### src/rtl/fp_posit_acc_pkg.sv
// Shared FP16 constants and result layout for the product accumulator.
// The accumulator LSB weight is 2^-(FIX_FRAC_W + FP16_BIAS) = 2^-25.
package fp_posit_acc_pkg;

    localparam int ACC_WIDTH  = 56;
    localparam int FP16_BIAS  = 15;
    localparam int FP16_EXP_MAX = 31;
    localparam int FP16_MAN_W = 10;
    localparam int FIX_FRAC_W = 10;
    localparam logic [15:0] FP16_INF = 16'h7C00;

    localparam int LSB_EXP = FIX_FRAC_W + FP16_BIAS;
    // Lowest leading-one bit position that still gives a normal FP16 result.
    localparam int MIN_POS = LSB_EXP + 1 - FP16_BIAS;

    typedef struct packed {
        logic                  sign;
        logic [4:0]            exp;
        logic [FP16_MAN_W-1:0] man;
    } fp16_t;

endpackage

### src/rtl/fp_posit_acc_to_fp16.sv
// Combinational normalize/round: two's-complement fixed-point accumulator to FP16.
// Round to nearest even, flush subnormals to +0, saturate to signed infinity.
module acc_to_fp16 #(
    parameter int ACC_WIDTH = fp_posit_acc_pkg::ACC_WIDTH
) (
    input  logic [ACC_WIDTH-1:0] i_acc,
    output logic [15:0]          o_fp16,
    output logic                 o_ovf
);
    import fp_posit_acc_pkg::*;

    localparam int PW = $clog2(ACC_WIDTH);

    logic                  w_sign;
    logic [ACC_WIDTH-1:0]  w_mag;
    logic [PW-1:0]         w_pos;
    logic                  w_nz;
    logic [ACC_WIDTH-2:0]  w_frac;
    logic [FP16_MAN_W-1:0] w_man_raw;
    logic                  w_guard;
    logic                  w_sticky;
    logic                  w_rnd_up;
    logic [FP16_MAN_W:0]   w_man_rnd;
    logic [PW:0]           w_exp_b;
    logic                  w_uflow;
    fp16_t                 w_res;

    assign w_sign = i_acc[ACC_WIDTH-1];
    assign w_mag  = w_sign ? -i_acc : i_acc;

    always_comb begin
        w_pos = '0;
        w_nz  = 1'b0;
        for (int unsigned i = 0; i < ACC_WIDTH; i++) begin
            if (w_mag[i]) begin
                w_pos = PW'(i);
                w_nz  = 1'b1;
            end
        end
    end

    // Leading one is shifted out of the top, leaving only the fraction bits.
    assign w_frac    = (ACC_WIDTH-1)'(w_mag << (PW'(ACC_WIDTH-1) - w_pos));
    assign w_man_raw = w_frac[ACC_WIDTH-2 -: FP16_MAN_W];
    assign w_guard   = w_frac[ACC_WIDTH-2-FP16_MAN_W];
    assign w_sticky  = |w_frac[ACC_WIDTH-3-FP16_MAN_W:0];
    assign w_rnd_up  = w_guard & (w_sticky | w_man_raw[0]);
    assign w_man_rnd = {1'b0, w_man_raw} + (FP16_MAN_W+1)'(w_rnd_up);

    assign w_exp_b = {1'b0, w_pos} - (PW+1)'(FIX_FRAC_W)
                   + (PW+1)'(w_man_rnd[FP16_MAN_W]);
    assign w_uflow = !w_nz || ({1'b0, w_pos} < (PW+1)'(MIN_POS));

    always_comb begin
        w_res  = '0;
        o_ovf  = 1'b0;
        if (w_uflow) begin
            w_res = '0;
        end else if (w_exp_b >= (PW+1)'(FP16_EXP_MAX)) begin
            w_res      = fp16_t'(FP16_INF);
            w_res.sign = w_sign;
            o_ovf      = 1'b1;
        end else begin
            w_res.sign = w_sign;
            w_res.exp  = w_exp_b[4:0];
            w_res.man  = w_man_rnd[FP16_MAN_W-1:0];
        end
    end

    assign o_fp16 = w_res;

endmodule

### src/rtl/fp_posit_acc.sv
// Groups of acc_len signed products are summed in fixed point, then normalized
// and rounded to FP16 over two pipeline stages; groups run back to back.
module fp_posit_acc #(
    parameter int ACC_WIDTH = fp_posit_acc_pkg::ACC_WIDTH,
    parameter int LEN_WIDTH = 8
) (
    input  logic                 clk,
    input  logic                 rst,
    input  logic                 set,
    input  logic [LEN_WIDTH-1:0] acc_len,
    input  logic                 in_valid,
    input  logic                 in_sign,
    input  logic [4:0]           in_exp,
    input  logic [13:0]          in_man,
    output logic [15:0]          out_fp16,
    output logic                 out_valid,
    output logic                 busy,
    output logic                 ovf
);
    import fp_posit_acc_pkg::*;

    logic [ACC_WIDTH-1:0] r_acc;
    logic [LEN_WIDTH-1:0] r_cnt;
    logic [LEN_WIDTH-1:0] r_len;
    logic [ACC_WIDTH-1:0] r_norm;
    logic                 r_norm_vld;
    logic [15:0]          r_out;
    logic                 r_out_vld;
    logic                 r_ovf;

    logic [ACC_WIDTH-1:0] w_mag_term;
    logic [ACC_WIDTH-1:0] w_term;
    logic [ACC_WIDTH-1:0] w_sum;
    logic                 w_last;
    logic [15:0]          w_fp16;
    logic                 w_ovf;

    assign w_mag_term = ACC_WIDTH'(in_man) << in_exp;
    assign w_term     = in_sign ? -w_mag_term : w_mag_term;
    assign w_sum      = r_acc + w_term;
    assign w_last     = ({1'b0, r_cnt} + (LEN_WIDTH+1)'(1)) == {1'b0, r_len};

    acc_to_fp16 #(
        .ACC_WIDTH(ACC_WIDTH)
    ) u_norm (
        .i_acc  (r_norm),
        .o_fp16 (w_fp16),
        .o_ovf  (w_ovf)
    );

    always_ff @(posedge clk or negedge rst) begin
        if (!rst) begin
            r_acc      <= '0;
            r_cnt      <= '0;
            r_len      <= LEN_WIDTH'(1);
            r_norm     <= '0;
            r_norm_vld <= 1'b0;
            r_out      <= '0;
            r_out_vld  <= 1'b0;
            r_ovf      <= 1'b0;
        end else begin
            r_norm_vld <= 1'b0;
            // set only touches the open group; in-flight results keep moving.
            if (set) begin
                r_acc <= '0;
                r_cnt <= '0;
                r_len <= (acc_len == '0) ? LEN_WIDTH'(1) : acc_len;
            end else if (in_valid) begin
                if (w_last) begin
                    r_norm     <= w_sum;
                    r_norm_vld <= 1'b1;
                    r_acc      <= '0;
                    r_cnt      <= '0;
                end else begin
                    r_acc <= w_sum;
                    r_cnt <= r_cnt + LEN_WIDTH'(1);
                end
            end

            r_out_vld <= r_norm_vld;
            if (r_norm_vld) begin
                r_out <= w_fp16;
            end

            if (r_norm_vld && w_ovf) begin
                r_ovf <= 1'b1;
            end else if (set) begin
                r_ovf <= 1'b0;
            end
        end
    end

    assign out_fp16  = r_out;
    assign out_valid = r_out_vld;
    assign busy      = (r_cnt != '0);
    assign ovf       = r_ovf;

endmodule

### config.mk
export PLATFORM = asap7
export DESIGN_NAME = fp_posit_acc
export DESIGN_NICKNAME = d
export VERILOG_FILES = /design/src/rtl/fp_posit_acc_pkg.sv /design/src/rtl/fp_posit_acc_to_fp16.sv /design/src/rtl/fp_posit_acc.sv
export SDC_FILE = /design/constraint.sdc
export NUM_CORES = 1
export LEC_CHECK = 0
export BUFFER_PORTS_ARGS = -buffer_cell BUFx2_ASAP7_75t_R
export CAP_MARGIN = 20
export CORE_MARGIN = 0.75
export CORE_UTILIZATION = 30
export CORNER = TC
export DETAILED_ROUTE_END_ITERATION = 8
export SYNTH_ARGS = -nofsm -noshare
export SYNTH_HDL_FRONTEND = slang
export SYNTH_SLANG_ARGS = --single-unit
### constraint.sdc
# times in ps, capacitances in fF
create_clock -name clk -period 2130 [get_ports clk]
set_input_delay 319.5 -clock clk [delete_from_list [all_inputs] [get_ports clk]]
set_output_delay 319.5 -clock clk [all_outputs]
set_load 2 [all_outputs]
==> impl_metrics.tcl, run 1 <==
set metrics [dict create \
    synth.distinct_cells 54 \
    netlist_area_sq_um 300 \
    clkSinkCount 147 \
    crit_family "simple AND/OR/NAND/NOR gates" \
    wl_per_cell_um 2.56 \
    fin_setup_tns_ps 0 \
    cts_hold_buf 0 \
    crit_start "r_norm[2]$_DFFE_PN0P_" \
    fillers 4792 \
    endpoint_kind "flop" \
    vias 23513 \
    gr-total-overflow 0 \
    root_buffer "BUFx8" \
    cts_tree "built" \
    max_freq_mhz 776 \
    via_per_inst 8.28 \
    io_pins 51 \
    dpl.hpwl_um 5660 \
    start_kind "flop" \
    gp_congestion 0.601 \
    synth_area_leader_cell "DFFASRHQNx1" \
    yosysSeqAreaShare_pct 18.6 \
    portBuffers 50 \
    status "finished clean" \
    clk_latency_ps 87 \
    netlist_instances 2472 \
    final_nets 2569 \
    clockBufferDepth 2 \
    synthFlopType "DFFASRHQNx1" \
    tightest_slew_ps 253 \
    grt_max_degree 112 \
    netlist.area_leader.share_pct 18.6 \
    drc 0 \
    first_iter_violations 623 \
    yosysWarnings 1 \
    wl_um 7260 \
    yosys-top-cells-area "DFFASRHQNx1 (19%), XNOR2x2 (7.8%), AO21x1 (5.9%)" \
    synth.top_cells.by_count "AO21x1 (204), AND2x2 (198), NAND2x1 (169)" \
    antenna_cells 0 \
    drv_slew 0 \
    syn_avg_cell_area_sq_um 0.121 \
    fin_crit_sh_pct 60.5 \
    rows 116 \
    dr.pass1.iters 5 \
    power_density_nw_per_um2 3500 \
    ir_drop_mv 1.33 \
    cpMostUsedCell "AND5x2" \
    worstPathMaxFanout 50 \
    fin_hold_ws_ps 57.8 \
    slew_headroom_pct 21.0 \
    crit_buf_inv 2 \
    hold_class "reg2reg" \
    initial_core_util_pct 30.3 \
    ys_ff_latch 147 \
    dp.cells 2807 \
    numCtsBuffers 17 \
    cap_violations 0 \
    instances_no_fill 2839 \
    die_w_um 33.1 \
    required_ps 2190 \
    grt_pass1_vias 20440 \
    clkTransAtPathRegs_ps 14 \
    antenna_left 0 \
    r2r-start "r_norm[2]$_DFFE_PN0P_" \
    critical-path-max-stage-delay_ps 96 \
    finalClockSkew_ps 11.5 \
    critical_path_class "reg2reg" \
    postCtsSetupBuffers 0 \
    synth-async-reset-ratio_pct 100 \
    core_sq_um 989 \
    grt_usage_pct 7.73 \
    p_total_uw 1100 \
    setup_viol 0 \
    ctsResizeCount 0 \
    hold_violations 0 \
    worst_ep_arrival_time_ps 1349 \
    grt_setup_unrepaired "false" \
    crit_slowest_cell "OR3x2" \
    fin_crit_ps 1288 \
    drive_gt1_share_pct 36.4 \
    htree_levels 4 \
    fp.dieH_um 33.1 \
    p_leak_uw 0.253 \
    dieArea_sq_um 1100 \
    hold_path_startpoint "r_acc[20]$_DFFE_PN0P_" \
    grt_pass1_wl_um 11100 \
    yosys.cell_count.top_type "AO21x1" \
    area_growth_pct 4.97 \
    cp_cell_sequence "AND5x2 > AND5x2 > AND4x2 > AND5x2 > AND5x2 > NOR2x2 > OA22x2 > OR3x2 > OR3x2 > NAND2x1 > BUFx3 > AO21x1 > NOR2x1 > OA33x2 > NAND3x1 > AOI221x1 > OR4x1 > OR5x1 > OR4x1 > AO21x2 > INVx1 > OA21x2 > OA211x2 > AO22x2" \
]
-- per-layer routing --
layer	vias up	part of all wire (%)	routed length, um	global-route usage [%]
M1	8978	-	-	-
M7	-	0	0	0
M6	0	0	0	0
M5	0	1.8	131	1.30
M2	13271	41	3000	18.8
M3	1142	50	3660	16.1
M4	122	6.3	459	1.16
-- cell families (layout without fill, tap and decap cells) --
kind of cell	Yosys count	in the layout	share of synthesized area, %
AND/OR/NAND/NOR	998	998	31.2
flip-flops	147	147	18.6
other	1	147	0.0146
adder cells (fa/ha/maj)	20	20	0.923
AO/OA/AOI/OAI	807	807	32.2
XOR/XNOR	203	203	10.9
buffers and inverters	296	226	6.18
-- sequential cells by signal, indices dropped and copies added, names as in the netlist --
register,count
r_acc,56
r_norm,56
out_fp16,16
r_cnt,8
r_len,8
out_valid,1
ovf,1
r_norm_vld,1
-- worst reg2reg max path, stage delays in order, from the launching register on --
cell         delay, ps
DFFASRHQNx1         96
AND5x2              66
AND5x2              70
AND4x2              64
AND5x2              46
AND5x2              54
NOR2x2              22
OA22x2              46
OR3x2               42
OR3x2               96
NAND2x1             85
BUFx3               57
AO21x1              46
NOR2x1              21
OA33x2              50
NAND3x1             22
AOI221x1            33
OR4x1               60
OR5x1               64
OR4x1               58
AO21x2              39
INVx1               21
OA21x2              34
OA211x2             46
AO22x2              31
-- power breakdown --
part / switching, uW / internal [uW]
clock network: 43.6 / 59.5
registers: 45.2 / 105
logic: 441 / 408
-- layout by cell type, fill, tap and decap left out, types with 37 or more instances in the layout --
cell,netlist,routed
OR2x2,98,98
NAND2x1,169,169
BUFx2,141,50
OAI21x1,48,48
OAI22x1,48,48
XOR2x2,56,56
OA211x2,69,69
DFFASRHQNx1,147,147
OR4x1,37,37
AO21x1,204,204
AND3x1,135,135
XNOR2x2,146,146
OR3x1,147,147
AOI21x1,89,89
INVx1,131,130
AO32x1,39,39
TIEHIx1,1,147
OA21x2,136,136
AND2x2,198,198
NOR2x1,92,92
-- layout make-up --
class | instances | area (sq um) | area share, %
repair buffers | 62 | 4.78 | 1.52
multi-input cells | 2028 | 226 | 71.7
inverters | 132 | 5.80 | 1.84
tie cells | 147 | 6.43 | 2.04
clock buffers | 19 | 5.58 | 1.77
flip-flops and latches | 147 | 55.7 | 17.7
clock inverters | 13 | 2.42 | 0.768
well taps | 291 | 8.49 | 2.69
-- final timing paths --
kind,endpoint,slack [ps],cells past startpoint
max,out_fp16[9]$_DFFE_PN0P_,842,24
min,r_acc[20]$_DFFE_PN0P_,58,1
max reg2reg,out_fp16[9]$_DFFE_PN0P_,842,24
min reg2reg,r_acc[20]$_DFFE_PN0P_,58,1
max in group asynchronous,r_acc[26]$_DFFE_PN0P_,1711,2
min in group asynchronous,out_fp16[0]$_DFFE_PN0P_,247,1
-- through the flow --
step	area, sq um	worst slack [ps]	util, %
6_report	315	842	31.8
5_1_grt	315	803	31.8
4_1_cts	315	844	31.8
3_5_place_dp	307	769	31.0
3_3_place_gp	307	775	31.0
2_1_floorplan	306	851	-
No activity file was read; power rests on OpenSTA's default activity.
==> inputs of run 2 (changes only) <==
Settings changed: ABC_AREA set to 1.
Clock period 2130 ps to 1349 ps, I/O delays scaled along.
==> impl_metrics.tcl, run 2 <==
set metrics [dict create \
    drc 0 \
    numCtsBuffers 17 \
    critical_path_class "reg2reg" \
    netlist.area_leader.share_pct 18.8 \
    crit_slowest_cell "DFFASRHQNx1" \
    crit_family "simple AND/OR/NAND/NOR gates" \
    setup_viol 0 \
    die_w_um 32.9 \
    r2r_end "out_fp16[12]$_DFFE_PN0P_" \
    grt_pass1_wl_um 9800 \
    io_pins 51 \
    crit_end "out_fp16[12]$_DFFE_PN0P_" \
    yosys.cell_count.top_type "INVx1" \
    fp.dieH_um 32.9 \
    r2r-start "r_norm[0]$_DFFE_PN0P_" \
    clk_latency_ps 86 \
    clkTransAtPathRegs_ps 17 \
    yosysSeqAreaShare_pct 18.8 \
    wl_per_cell_um 2.06 \
    initial_core_util_pct 30.1 \
    worst_ep_arrival_time_ps 1353 \
    cap_violations 0 \
    cpMostUsedCell "NAND3x2" \
    endpoint_kind "flop" \
    grt_usage_pct 6.93 \
    synth-async-reset-ratio_pct 100 \
    slew_headroom_pct 9.42 \
    wl_m2_um 2790 \
    drv_slew 0 \
    fin_crit_sh_pct 96.2 \
    cts_tree "built" \
    core_sq_um 983 \
    most-common-layout-cells "INVx1 (315), OAI21x1 (274), AOI21x1 (263)" \
    synthFlopType "DFFASRHQNx1" \
    crit_start "r_norm[0]$_DFFE_PN0P_" \
    gp_congestion 0.568 \
    grt_setup_unrepaired "false" \
    syn_avg_cell_area_sq_um 0.116 \
    fin_setup_tns_ps 0 \
    htree_levels 4 \
    clkSinkCount 147 \
    dieArea_sq_um 1080 \
    fillers 4749 \
    vias 21234 \
    dr.pass1.iters 4 \
    reg2regPathDepth 45 \
    root_buffer "BUFx8" \
    yosys-top-cells-area "DFFASRHQNx1 (19%), OAI21x1 (11%), AOI21x1 (10%)" \
    synth.top_cells.by_count "INVx1 (318), OAI21x1 (274), AOI21x1 (263)" \
    critical-path-max-stage-delay_ps 72 \
    dpl.hpwl_um 4880 \
    ys_ff_latch 147 \
    worst-path-stages 45 \
    via_per_inst 7.09 \
    wl_um 6160 \
    ff2ff_setup_slack_ps 51 \
    crit_buf_inv 7 \
    tightest_slew_ps 290 \
    max_freq_mhz 771 \
    hold_violations 0 \
    final_common_cell "INVx1" \
    required_ps 1404 \
    status "finished clean" \
    antenna_cells 0 \
    drive_gt1_share_pct 23.1 \
    fin_crit_ps 1298 \
    first_iter_violations 409 \
    yosysWarnings 1 \
    hold_class "reg2reg" \
    finalClockSkew_ps 10.4 \
    grt_max_degree 95 \
    clockBufferDepth 2 \
    antenna_left 0 \
    seqCellArea_sq_um 55.7 \
    worstPathMaxFanout 81 \
    m4WireLength_um 356 \
    grt_pass1_vias 18822 \
    netlist_instances 2556 \
    m3_length_um 2960 \
    multi_input_area_sq_um 214 \
    synth.distinct_cells 46 \
    rows 116 \
    synth_area_leader_cell "DFFASRHQNx1" \
    final_nets 2725 \
    gr-total-overflow 0 \
    start_kind "flop" \
    netlist_area_sq_um 296 \
    area_growth_pct 6.86 \
    cts_hold_buf 0 \
    portBuffers 50 \
]
[run 2: cell count changes in the layout (fill, tap and decap cells not counted), moves of 106 or more]
cell,change
NOR2x1,+152
OR3x1,-122
OAI21x1,+226
AOI21x1,+174
XNOR2x2,-106
INVx1,+185
[run 2: area by class of cell]
cell class	count	area share (%)
well taps	291	2.68
tie cells	147	2.03
inverters	328	4.62
clock buffers	18	1.70
repair buffers	102	2.84
flip-flops and latches	147	17.6
clock inverters	14	0.898
multi-input cells	1948	67.6
[run 2: cells by family after synthesis]
group / Yosys count / share of synthesized area [%]
AOI/OAI and AO/OA: 869 / 32.4
xor gates and xnor gates: 190 / 10.3
adders and majority gates: 4 / 0.226
buffers and inverters: 460 / 9.02
DFF: 147 / 18.8
other: 1 / 0.0148
and+or+nand+nor: 885 / 29.3
[run 2: through the flow]
| stage | instance area (sq um) | util [%] | hold slack [ps] | cells | worst slack (ps) |
|---|---|---|---|---|---|
| floorplan | 303 | - | 58.4 | 2702 | 127 |
| global placement | 307 | 31.2 | 62.0 | 2952 | 75.6 |
| detailed placement | 307 | 31.2 | 62.0 | 2952 | 66.7 |
| CTS | 315 | 32.1 | 61.7 | 2984 | 96.0 |
| global route | 317 | 32.2 | 62.1 | 2995 | 11.1 |
| finish | 317 | 32.2 | 61.2 | 2995 | 51.5 |
[run 2: worst min path at each step]
stage | slack (ps) | startpoint | end | depth (start not counted)
floorplan | 58 | r_len[0]$_DFFE_PN1P_ | r_len[0]$_DFFE_PN1P_ | 1
global route | 62 | r_len[0]$_DFFE_PN1P_ | r_len[0]$_DFFE_PN1P_ | 1
finish | 61 | r_len[0]$_DFFE_PN1P_ | r_len[0]$_DFFE_PN1P_ | 1
detailed placement | 62 | r_acc[55]$_DFFE_PN0P_ | r_acc[55]$_DFFE_PN0P_ | 1
global placement | 62 | r_acc[55]$_DFFE_PN0P_ | r_acc[55]$_DFFE_PN0P_ | 1
CTS | 62 | r_len[0]$_DFFE_PN1P_ | r_len[0]$_DFFE_PN1P_ | 1
[run 2: per-layer routing]
layer | part of all wire (%) | vias up | global-route usage, %
M4 | 5.8 | 51 | 1.30
M3 | 48 | 758 | 13.4
M5 | 0.88 | 0 | 0.842
M6 | 0 | 0 | 0
M2 | 45 | 11866 | 18.1
M1 | - | 8559 | -
M7 | 0 | - | 0
[run 2: what timing repair did]
item                       in CTS  in global routing
setup endpoints to repair       0                 15
gates resized for setup         0                  4
setup buffers                   0                 11
Power of run 2 is not shown: default switching activity piles up to over one toggle a cycle in this logic, so the estimate is an artifact.
==> inputs of run 3 (changes only) <==
Settings changed: PLACE_DENSITY set to 0.53.
==> impl_metrics.tcl, run 3 (synthesis results as in run 2) <==
set metrics [dict create \
    htree_levels 4 \
    dpl.hpwl_um 5060 \
    most-common-layout-cells "INVx1 (315), OAI21x1 (274), AOI21x1 (263)" \
    place_ws_ps 66.1 \
    grt_pass1_vias 18592 \
    core_sq_um 983 \
    grt_max_degree 66 \
    clkSinkCount 147 \
    fin_hold_ws_ps 60.6 \
    endpoint_kind "flop" \
    hold_class "reg2reg" \
    dr.pass1.iters 4 \
    via_per_inst 7.03 \
    first_iter_violations 441 \
    finalInstanceArea_sq_um 316 \
    clk_latency_ps 91 \
    max_freq_mhz 763 \
    fin_setup_tns_ps 0 \
    tightest_slew_ps 307 \
    hold_violations 0 \
    drc 0 \
    fp.dieH_um 32.9 \
    crit_slowest_cell "DFFASRHQNx1" \
    numCtsBuffers 17 \
    worst_ep_arrival_time_ps 1366 \
    root_buffer "BUFx8" \
    fin_crit_sh_pct 97.2 \
    io_pins 51 \
    gp_congestion 0.564 \
    cts_tree "built" \
    status "finished clean" \
    drive_gt1_share_pct 22.7 \
    vias 20991 \
    rows 116 \
    slew_headroom_pct 3.92 \
    final_common_cell "INVx1" \
    die_w_um 32.9 \
    wl_per_cell_um 2.10 \
    finalClockSkew_ps 15.4 \
    antenna_cells 0 \
    worstPathMaxFanout 65 \
    post_dp_cell_area_sq_um 307 \
    fin_crit_ps 1311 \
    drv_slew 0 \
    dieArea_sq_um 1080 \
    setup_viol 0 \
    clkTransAtPathRegs_ps 15 \
    critical-path-max-stage-delay_ps 75 \
    ctsResizeCount 0 \
    initial_core_util_pct 30.1 \
    gr-total-overflow 0 \
    grt_pass1_wl_um 9950 \
    required_ps 1404 \
    portBuffers 50 \
    final_nets 2715 \
    fillers 4815 \
    area_growth_pct 6.78 \
    wl_um 6280 \
    start_kind "flop" \
    antenna_left 0 \
    clockBufferDepth 2 \
    cap_violations 0 \
    grt_usage_pct 7.09 \
    critical_path_class "reg2reg" \
    setup_ws_ps 38.2 \
]
-- run 3: changes by cell type in the layout (fill, tap and decap cells not counted), sizes merged --
cell,delta
BUF,-11
CKINVDC,+3
INV,-2
-- run 3: cell type report --
class | count | area [sq um] | share of cell area [%]
clock buffer | 17 | 5.31 | 1.68
clock inverter | 15 | 3.86 | 1.22
inverter | 328 | 14.6 | 4.62
multi-input combinational | 1948 | 214 | 67.6
sequential | 147 | 55.7 | 17.6
tap | 291 | 8.49 | 2.68
tie | 147 | 6.43 | 2.03
timing repair buffer | 92 | 8.11 | 2.56
-- run 3: metal layers --
metal / vias to the layer above / wire length, um / global-route usage (%)
M1: 8541 / - / -
M2: 11829 / 2890 / 18.5
M3: 569 / 3060 / 13.9
M4: 52 / 248 / 1.07
M5: 0 / 71 / 0.997
M6: 0 / 0 / 0
M7: - / 0 / 0
-- run 3: final timing paths --
kind	start	end	slack, ps	depth (start not counted)
min in group asynchronous	rst	out_valid$_DFF_PN0_	132	1
hold reg to reg	r_acc[55]$_DFFE_PN0P_	r_acc[55]$_DFFE_PN0P_	61	1
setup / recovery	r_norm[0]$_DFFE_PN0P_	ovf$_DFFE_PN0P_	38	43
setup reg to reg	r_norm[0]$_DFFE_PN0P_	ovf$_DFFE_PN0P_	38	43
max in group asynchronous	rst	r_len[0]$_DFFE_PN1P_	990	2
hold / removal	r_acc[55]$_DFFE_PN0P_	r_acc[55]$_DFFE_PN0P_	61	1
-- run 3: what timing repair did --
action                     CTS  global route
setup endpoints to repair    0             4
setup buffers                0             1
hold buffers                 0             0
-- run 3: worst max-delay path: cells and delay by family (launching register included) --
| kind | cells | cell delay (ps) |
|---|---|---|
| compound gates | 7 | 180 |
| buf+inv | 5 | 116 |
| xor+xnor | 1 | 37 |
| flops | 1 | 75 |
| simple gates | 30 | 762 |
-- run 3: per-stage QoR --
stage,std cells,utilization [%]
after global routing,2985,32.2
after detailed placement,2952,31.2
after CTS,2984,32.2
after global placement,2952,31.2
after floorplan,2702,-
final,2985,32.2
Power of run 3 is left out for the same reason.
